--- config.mk ---
export PLATFORM = ihp-sg13g2
export DESIGN_NAME = deconvolve
export DESIGN_NICKNAME = d
export VERILOG_FILES = /design/src/rtl/deconvolve.sv
export SDC_FILE = /design/constraint.sdc
export NUM_CORES = 1
export LEC_CHECK = 0
export ABC_AREA = 1
export BUFFER_PORTS_ARGS = -buffer_cell sg13g2_buf_2
export CAP_MARGIN = 20
export CORE_MARGIN = 35
export CORE_UTILIZATION = 49
export DETAILED_ROUTE_END_ITERATION = 8
export GPL_ROUTABILITY_DRIVEN = 0
export GPL_TIMING_DRIVEN = 0
export PLACE_DENSITY = 0.69
export SLEW_MARGIN = 20
export SYNTH_ARGS = -nofsm -noshare
export SYNTH_HDL_FRONTEND = slang
export SYNTH_SLANG_ARGS = --single-unit
--- constraint.sdc ---
create_clock -name clk -period 7 [get_ports clk]
set_input_delay 0.7 -clock clk [delete_from_list [all_inputs] [get_ports clk]]
set_output_delay 0.7 -clock clk [all_outputs]
set_load 0.02 [all_outputs]
--- src/rtl/deconvolve.sv ---
// Streaming inverse of a DEPTH-wide running-sum filter: e[n] = S[n] - S[n-1] + e[n-DEPTH].
// Define DECONVOLVE_SKID_EN for a 2-entry output skid buffer with a registered in_ready.
module deconvolve #(
  parameter int unsigned DEPTH = 8,
  parameter int unsigned W     = 12
) (
  input  logic         clk,
  input  logic         reset,
  input  logic         clear,
  input  logic [W-1:0] in_sum,
  input  logic         in_valid,
  output logic         in_ready,
  output logic [W-1:0] out_entry,
  output logic         out_valid,
  input  logic         out_ready,
  output logic         primed
);

  localparam int unsigned CW = $clog2(DEPTH + 1);

  typedef enum logic [1:0] {StEmpty, StOne, StTwo} state_e;

  state_e         state_q;
  logic [W-1:0]   hist_q [DEPTH];
  logic [W-1:0]   s_prev_q;
  logic [W-1:0]   head_q;
  logic [CW-1:0]  count_q;
  logic           out_valid_q;
  logic           primed_q;
`ifdef DECONVOLVE_SKID_EN
  logic [W-1:0]   tail_q;
  logic           in_ready_q;
`endif

  logic           accept;
  logic           drain;
  logic [W-1:0]   diff;
  logic [W-1:0]   entry;

  // Wrapping W-bit arithmetic is what makes the inversion exact.
  assign diff  = in_sum - s_prev_q;
  assign entry = diff + hist_q[DEPTH-1];

`ifdef DECONVOLVE_SKID_EN
  assign in_ready = in_ready_q;
`else
  assign in_ready = ~out_valid_q | out_ready;
`endif

  assign accept    = in_valid & in_ready;
  assign drain     = out_valid_q & out_ready;
  assign out_entry = head_q;
  assign out_valid = out_valid_q;
  assign primed    = primed_q;

  always_ff @(posedge clk or posedge reset) begin
    if (reset) begin
      state_q     <= StEmpty;
      s_prev_q    <= '0;
      head_q      <= '0;
      count_q     <= '0;
      out_valid_q <= 1'b0;
      primed_q    <= 1'b0;
      for (int i = 0; i < DEPTH; i++) hist_q[i] <= '0;
`ifdef DECONVOLVE_SKID_EN
      tail_q      <= '0;
      in_ready_q  <= 1'b1;
`endif
    end else if (clear) begin
      // Clear wins over a coincident accept; that sample is dropped.
      state_q     <= StEmpty;
      s_prev_q    <= '0;
      head_q      <= '0;
      count_q     <= '0;
      out_valid_q <= 1'b0;
      primed_q    <= 1'b0;
      for (int i = 0; i < DEPTH; i++) hist_q[i] <= '0;
`ifdef DECONVOLVE_SKID_EN
      tail_q      <= '0;
      in_ready_q  <= 1'b1;
`endif
    end else begin
      if (accept) begin
        s_prev_q  <= in_sum;
        hist_q[0] <= entry;
        for (int i = 1; i < DEPTH; i++) hist_q[i] <= hist_q[i-1];
        if (count_q != CW'(DEPTH)) count_q <= count_q + 1'b1;
        if (count_q >= CW'(DEPTH - 1)) primed_q <= 1'b1;
      end

`ifdef DECONVOLVE_SKID_EN
      case (state_q)
        StEmpty: begin
          if (accept) begin
            head_q      <= entry;
            state_q     <= StOne;
            out_valid_q <= 1'b1;
          end
        end
        StOne: begin
          if (accept && drain) begin
            head_q <= entry;
          end else if (accept) begin
            tail_q     <= entry;
            state_q    <= StTwo;
            in_ready_q <= 1'b0;
          end else if (drain) begin
            state_q     <= StEmpty;
            out_valid_q <= 1'b0;
          end
        end
        StTwo: begin
          // in_ready is low here, so only a drain can happen.
          if (drain) begin
            head_q     <= tail_q;
            state_q    <= StOne;
            in_ready_q <= 1'b1;
          end
        end
        default: begin
          state_q     <= StEmpty;
          out_valid_q <= 1'b0;
          in_ready_q  <= 1'b1;
        end
      endcase
`else
      case (state_q)
        StEmpty: begin
          if (accept) begin
            head_q      <= entry;
            state_q     <= StOne;
            out_valid_q <= 1'b1;
          end
        end
        StOne: begin
          if (accept) begin
            head_q <= entry;
          end else if (drain) begin
            state_q     <= StEmpty;
            out_valid_q <= 1'b0;
          end
        end
        default: begin
          state_q     <= StEmpty;
          out_valid_q <= 1'b0;
        end
      endcase
`endif
    end
  end

endmodule
==> results.py, run 1 <==
metrics = {
    "critical_path": {
        "critPathSlowestCell": "o21ai_1",
        "endpoint": "hist_q[94]$_DFFE_PP0P_",
        "r2r-start": "s_prev_q[2]$_DFFE_PP0P_",
        "crit_chain": "buf_2 -> xnor2_1 -> xnor2_1 -> xor2_1 -> o21ai_1 -> nand2_2 -> nand2_2 -> nand2_2 -> nand2_2 -> nand3_1 -> nand3_1 -> nand3_1 -> nand2_2 -> nand3_1 -> nand2_1 -> o21ai_1",
        "cp-start-kind": "input port",
        "cp_slowest_stage_delay_ns": 0.20,
        "cpMostUsedCell": "nand2_2",
        "worst-path-buf-inv": 1,
        "crit_required_ns": 7.24,
        "rrSetupSlack_ns": 5.15,
        "path_max_fanout": 3,
        "r2r_cells": 15,
        "endpoint_kind": "register",
        "rr_endpoint": "hist_q[94]$_DFFE_PP0P_",
        "crit_family": "simple AND/OR/NAND/NOR gates",
        "crit_start": "in_sum[2]",
        "critPathKind": "input port to register",
        "crit_cells": 16,
        "cp.arrival_ns": 2.26,
    },
    "yosys": {
        "synthCells": 634,
        "synth_area_per_cell_um2": 15.32,
        "synth_fp_nets": 651,
        "yosysSeqAreaShare_pct": 57.50,
        "ys_ff_latch": 114,
        "yosysUniqueCellTypes": 20,
        "synth.cell_area_mm2": 0.009712,
        "yosys_warnings": 1,
    },
    "placement": {
        "dp_worst_setup_slack_ns": 4.688,
        "place_hpwl_um": 13990,
        "port_buffers": 30,
    },
    "clocking": {
        "postCtsSetupBuffers": 0,
        "clockRootBuffer": "buf_8",
        "clock_path_buffers": 3,
        "cts_resized": 0,
        "cts_tree": "built",
        "clkLatencyLatePin_ns": 0.36,
        "cts_hold_buf": 0,
        "cts_sinks": 114,
        "htreeDepth": 5,
        "path_clk_slew_ns": 0.02,
        "cts_buffers": 49,
    },
    "drt": {
        "drt_iter0_drc": 258,
        "vias": 4473,
        "post-route-drc-count": 0,
        "wl_um": 19120,
        "dr.pass1.iters": 4,
        "detail-route-antenna-nets": 0,
        "viasPerCell": 5.802,
        "avgRoutedWirePerCell_um": 24.80,
    },
    "sta": {
        "tightest_slew_ns": 0.2709,
        "fmax_ghz": 0.4963,
        "setup_viol_count_final": 0,
        "finalSetupTns_ns": 0,
        "drv_fanout": 1,
        "fin_ws_ns": 4.985,
        "period_share_pct": 28.78,
        "fin_skew_ns": 0.007399,
        "min_period_ns": 2.015,
        "final_hold_viol_count": 0,
        "maxSlewHeadroom_pct": 89.20,
        "slew_violations": 0,
        "rsz0062_at_grt": "false",
    },
    "cells_and_area": {
        "syn2layout_area_growth_pct": 22.36,
        "fin_nets": 776,
        "multi_input_area_mm2": 0.003190,
        "fillCellCount": 980,
        "final-seq-area_mm2": 0.005585,
        "layout-drive-gt1-share_pct": 12.58,
        "antennaDiodeCount": 0,
    },
    "power_and_ir_drop": {
        "p_int_mw": 1.636,
        "power_density_mw_per_mm2": 168.1,
        "p_comb_share_pct": 5.9,
        "switchingPower_uw": 361.4,
        "power.leakage_nw": 532.1,
        "clock_power_share_pct": 47.8,
        "pwr-share-seq_pct": 46.3,
        "peakVddDrop_v": 0.002703,
        "total_power_mw": 1.998,
        "switching_share_pct": 18.09,
    },
    "floorplanning": {
        "tap_cells": 0,
        "core_area_mm2": 0.01914,
        "die_w_um": 210.8,
        "num_rows": 36,
        "io_pins": 32,
        "start_util_pct": 50.75,
        "die_h_um": 210.8,
        "dieArea_mm2": 0.04443,
    },
    "global_routing": {
        "grt_pass1_wl_um": 30380,
        "antenna_found_initial": 0,
        "grt_pass1_vias": 4717,
        "grt.overflow.total": 0,
        "grt_start_max_net_pins": 17,
        "track_usage_pct": 5.810,
    },
    "hold_path": {
        "hold_path.class": "register to register",
    },
    "status": {
        "status": "complete, but fails checks",
        "violations": "fanout limit",
    },
    "run": {
        "maxCapViolCount": 0,
    },
}
-- layer usage --
metal   global-route usage (%)  routed length [um]  vias to the layer above  share of wire [%]
Metal4                 0.02890                 598                        4                3.1
Metal5                       0                  38                        -               0.20
Metal1                       -                   -                     2281                  -
Metal3                   9.351                8390                      101                 44
Metal2                   14.36               10090                     2087                 53
-- cell families (layout without fill, tap and decap cells) --
logic type | Yosys count | in the layout | share of synthesized area [%]
and+or+nand+nor | 202 | 202 | 16.22
DFF | 114 | 114 | 57.50
buffers and inverters | 157 | 294 | 9.658
AOI/OAI and AO/OA | 134 | 134 | 12.59
xor gates and xnor gates | 27 | 27 | 4.035
-- power by group through the flow --
stage | logic (mW) | clock network, mW | registers (mW)
after floorplan | 0.0781 | 0 | 0.931
after global placement | 0.106 | 0 | 0.937
after detailed placement | 0.117 | 0 | 0.931
after CTS | 0.118 | 0.959 | 0.925
after global routing | 0.131 | 0.995 | 0.927
final | 0.118 | 0.954 | 0.925
-- layout make-up --
cell class | instances | share of cell area, %
plain buffers | 37 | 2.382
inverters | 120 | 5.511
multi-input cells | 363 | 26.84
flip-flops and latches | 114 | 46.99
clock buffers | 49 | 12.66
repair buffers | 74 | 4.977
clock inverters | 14 | 0.6412
-- worst min-delay path by stage --
stage / endpoint / slack [ns] / from / cells past startpoint
6_report: hist_q[5]$_DFFE_PP0P_ / 0.28 / hist_q[17]$_DFFE_PP0P_ / 2
2_1_floorplan: hist_q[60]$_DFFE_PP0P_ / 0.27 / hist_q[72]$_DFFE_PP0P_ / 2
5_1_grt: hist_q[18]$_DFFE_PP0P_ / 0.28 / hist_q[30]$_DFFE_PP0P_ / 2
3_5_place_dp: hist_q[17]$_DFFE_PP0P_ / 0.28 / hist_q[29]$_DFFE_PP0P_ / 2
4_1_cts: hist_q[26]$_DFFE_PP0P_ / 0.29 / hist_q[38]$_DFFE_PP0P_ / 2
3_3_place_gp: hist_q[42]$_DFFE_PP0P_ / 0.27 / hist_q[54]$_DFFE_PP0P_ / 2
-- cell usage after synthesis, drive strengths merged --
| library cell | n | area [um^2] |
|---|---|---|
| buf | 37 | 283.0 |
| a22oi | 1 | 10.85 |
| dfrbpq | 114 | 5585 |
| nand3 | 12 | 108.9 |
| nor3 | 1 | 9.072 |
| nor2b | 13 | 117.9 |
| a21oi | 14 | 132.5 |
| xor2 | 4 | 58.06 |
| nand2 | 155 | 1172 |
| inv | 120 | 655.0 |
| o21ai | 119 | 1080 |
| nand2b | 4 | 36.29 |
| nor2 | 15 | 112.5 |
| and2 | 2 | 18.14 |
| xnor2 | 23 | 333.8 |
-- worst min-delay path: stages (launching register included) --
cell and delay (ns):
dfrbpq_1 0.17, nand2_1 0.04, o21ai_1 0.04
-- stage by stage --
stage,utilization [%],cells,hold WS [ns],area [um^2]
6_report,62.10,771,0.2808,11880
5_1_grt,62.10,771,0.2822,11880
4_1_cts,62.10,771,0.2863,11880
3_5_place_dp,53.84,708,0.2781,10300
3_3_place_gp,52.17,664,0.2750,9985
2_1_floorplan,-,634,0.2675,9712
-- registers in the layout (all words and copies together) (netlist names) --
name / cells
out_valid: 1
hist_q: 95
primed: 1
count_q: 4
s_prev_q: 12
out_entry: 1
-- cells in the final DEF (no fill, tap or decap), types with 12 or more instances in the layout --
cell / netlist / routed
buf_1: 35 / 79
o21ai_1: 119 / 119
buf_16: 0 / 16
nor2b_1: 13 / 13
xnor2_1: 23 / 23
a21oi_1: 13 / 13
nand3_1: 12 / 12
dfrbpq_1: 114 / 114
buf_2: 0 / 30
nor2_1: 14 / 14
nand2_2: 13 / 13
inv_1: 119 / 133
nand2_1: 142 / 142
buf_8: 0 / 33
Note: power is estimated with default switching activity, not from simulation.
==> run 2: changes to the inputs <==
- clock period: 7 -> 1.9 ns (I/O delays scaled with it)
==> results.py, run 2 (same netlist as run 1, synthesis figures left out) <==
metrics = {
    "floorplanning": {
        "io_pins": 32,
        "die_w_um": 210.8,
        "dieArea_mm2": 0.04443,
        "num_rows": 36,
        "core_area_mm2": 0.01914,
        "die_h_um": 210.8,
        "start_util_pct": 50.75,
        "tap_cells": 0,
    },
    "sta": {
        "slew_violations": 0,
        "holdWs_ns": 0.01705,
        "fin_skew_ns": 0.01351,
        "period_share_pct": 90.65,
        "tightest_slew_ns": 0.2606,
        "drv_fanout": 1,
        "fmax_ghz": 0.5806,
        "maxSlewHeadroom_pct": 89.61,
        "finalSetupTns_ns": 0,
        "final_hold_viol_count": 0,
        "min_period_ns": 1.722,
        "setup_viol_count_final": 0,
    },
    "power_and_ir_drop": {
        "peakVddDrop_v": 0.01181,
        "power_density_mw_per_mm2": 612.7,
        "total_power_mw": 7.362,
        "power.leakage_nw": 526.9,
    },
    "cells_and_area": {
        "final_util_pct": 62.78,
        "layout-drive-gt1-share_pct": 12.56,
        "largest_register_ffs": 95,
        "final_common_cell": "nand2_1",
        "fin_nets": 785,
        "fillCellCount": 961,
        "top_register": "hist_q",
        "most-common-layout-cells": "nand2_1 (142), inv_1 (132), o21ai_1 (119)",
        "syn2layout_area_growth_pct": 23.71,
        "reg.largest.list": "hist_q: 95 flops, s_prev_q: 12 flops, count_q: 4 flops",
        "final_cell_area_mm2": 0.01202,
        "antennaDiodeCount": 0,
    },
    "critical_path": {
        "crit_chain": "xnor2_1 -> xnor2_1 -> xor2_1 -> o21ai_1 -> nand2_2 -> nand2_2 -> nand2_2 -> nand2_2 -> nand3_1 -> nand3_1 -> nand3_1 -> nand2_2 -> nand3_1 -> nand2_1 -> o21ai_1",
        "crit_cells": 15,
        "cp-start-kind": "register",
        "critPathKind": "register to register",
        "cpMostUsedCell": "nand2_2",
        "crit_required_ns": 2.14,
        "crit_family": "simple AND/OR/NAND/NOR gates",
        "cp_slowest_stage_delay_ns": 0.20,
        "cp.arrival_ns": 1.97,
        "path_max_fanout": 3,
        "endpoint_kind": "register",
        "critPathSlowestCell": "dfrbpq_1",
        "r2r_cells": 15,
        "worst-path-buf-inv": 0,
    },
    "hold_path": {
        "hold_path.class": "input port to register",
        "min_path_cells": 3,
    },
    "clocking": {
        "cts_tree": "built",
        "cts_buffers": 49,
        "clkLatencyLatePin_ns": 0.36,
        "clock_path_buffers": 3,
        "cts_resized": 0,
        "path_clk_slew_ns": 0.02,
        "htreeDepth": 5,
        "clockRootBuffer": "buf_8",
        "cts_sinks": 114,
    },
    "placement": {
        "placed_cell_area_mm2": 0.01031,
        "port_buffers": 30,
        "place_hpwl_um": 14110,
    },
    "global_routing": {
        "grt.overflow.total": 0,
        "globalRoutemetal3Util_pct": 9.144,
        "top_usage_layer": "Metal2",
        "grt_start_max_net_pins": 17,
        "grt_use_metal4_pct": 0.09635,
        "track_usage_pct": 5.797,
        "grt_util_metal2_pct": 14.49,
        "grt_pass1_wl_um": 30230,
        "antenna_found_initial": 0,
        "grt_pass1_vias": 4577,
    },
    "drt": {
        "dr_wl_metal3_um": 8327,
        "dr.pass1.iters": 5,
        "drt_iter0_drc": 183,
        "wl_metal4_um": 688,
        "vias": 4482,
        "wl_um": 19350,
        "detail-route-antenna-nets": 0,
        "avgRoutedWirePerCell_um": 24.81,
        "wl_metal2_um": 10330,
        "post-route-drc-count": 0,
        "viasPerCell": 5.746,
    },
    "status": {
        "status": "complete, but fails checks",
        "violations": "fanout limit",
    },
    "run": {
        "maxCapViolCount": 0,
    },
}
==> run 2: cell types whose count changed in the layout (fill, tap and decap cells not counted) <==
cell	before	now
buf_1	79	81
inv_1	133	132
dlygate4sd3_1	0	7
inv_2	1	2
==> run 2: worst min-delay path, delay by kind of cell <==
| kind | cells | cell delay (ns) |
|---|---|---|
| buf+inv | 1 | 0.06 |
| compound gates | 1 | 0.04 |
| simple gates | 1 | 0.04 |
==> run 2: routing by layer <==
metal / part of all wire [%] / up-vias
Metal3: 43 / 114
Metal4: 3.6 / 2
Metal1: - / 2316
Metal2: 53 / 2050
Metal5: 0.0052 / -
==> run 2: cell type report <==
class                      count  area (um^2)  area share (%)
multi-input combinational    363         3190           26.55
clock buffer                  49         1504           12.52
timing repair buffer          83        720.3           5.995
inverter                     120        656.8           5.467
buffer                        37        283.0           2.356
clock inverter                14        76.20          0.6342
sequential                   114         5585           46.48
==> run 2: final timing paths <==
| check | to | startpoint | slack, ns |
|---|---|---|---|
| max | hist_q[94]$_DFFE_PP0P_ | s_prev_q[2]$_DFFE_PP0P_ | 0.18 |
| min | s_prev_q[0]$_DFFE_PP0P_ | in_sum[0] | 0.02 |
| max reg2reg | hist_q[94]$_DFFE_PP0P_ | s_prev_q[2]$_DFFE_PP0P_ | 0.18 |
| min reg2reg | hist_q[8]$_DFFE_PP0P_ | hist_q[20]$_DFFE_PP0P_ | 0.28 |
| max in group asynchronous | hist_q[57]$_DFFE_PP0P_ | reset | 1.14 |
| min in group asynchronous | s_prev_q[9]$_DFFE_PP0P_ | reset | 0.38 |
==> run 2: through the flow <==
step | setup slack [ns] | cells
floorplan | 0.3885 | 634
global placement | 0.05169 | 664
detailed placement | 0.1192 | 708
CTS | 0.1607 | 771
global route | -0.02839 | 780
finish | 0.1776 | 780
==> run 2: power breakdown <==
part	internal (mW)	switching, mW
combinational	0.162	0.285
sequential	3.36	0.0447
clock	2.51	0.995
total	6.04	1.33
==> run 2: timing repair <==
| item | CTS | global route |
|---|---|---|
| endpoints found under the setup margin | 0 | 2 |
| hold endpoints to repair | 0 | 7 |
| setup buffers | 0 | 2 |
| hold buffers | 0 | 7 |
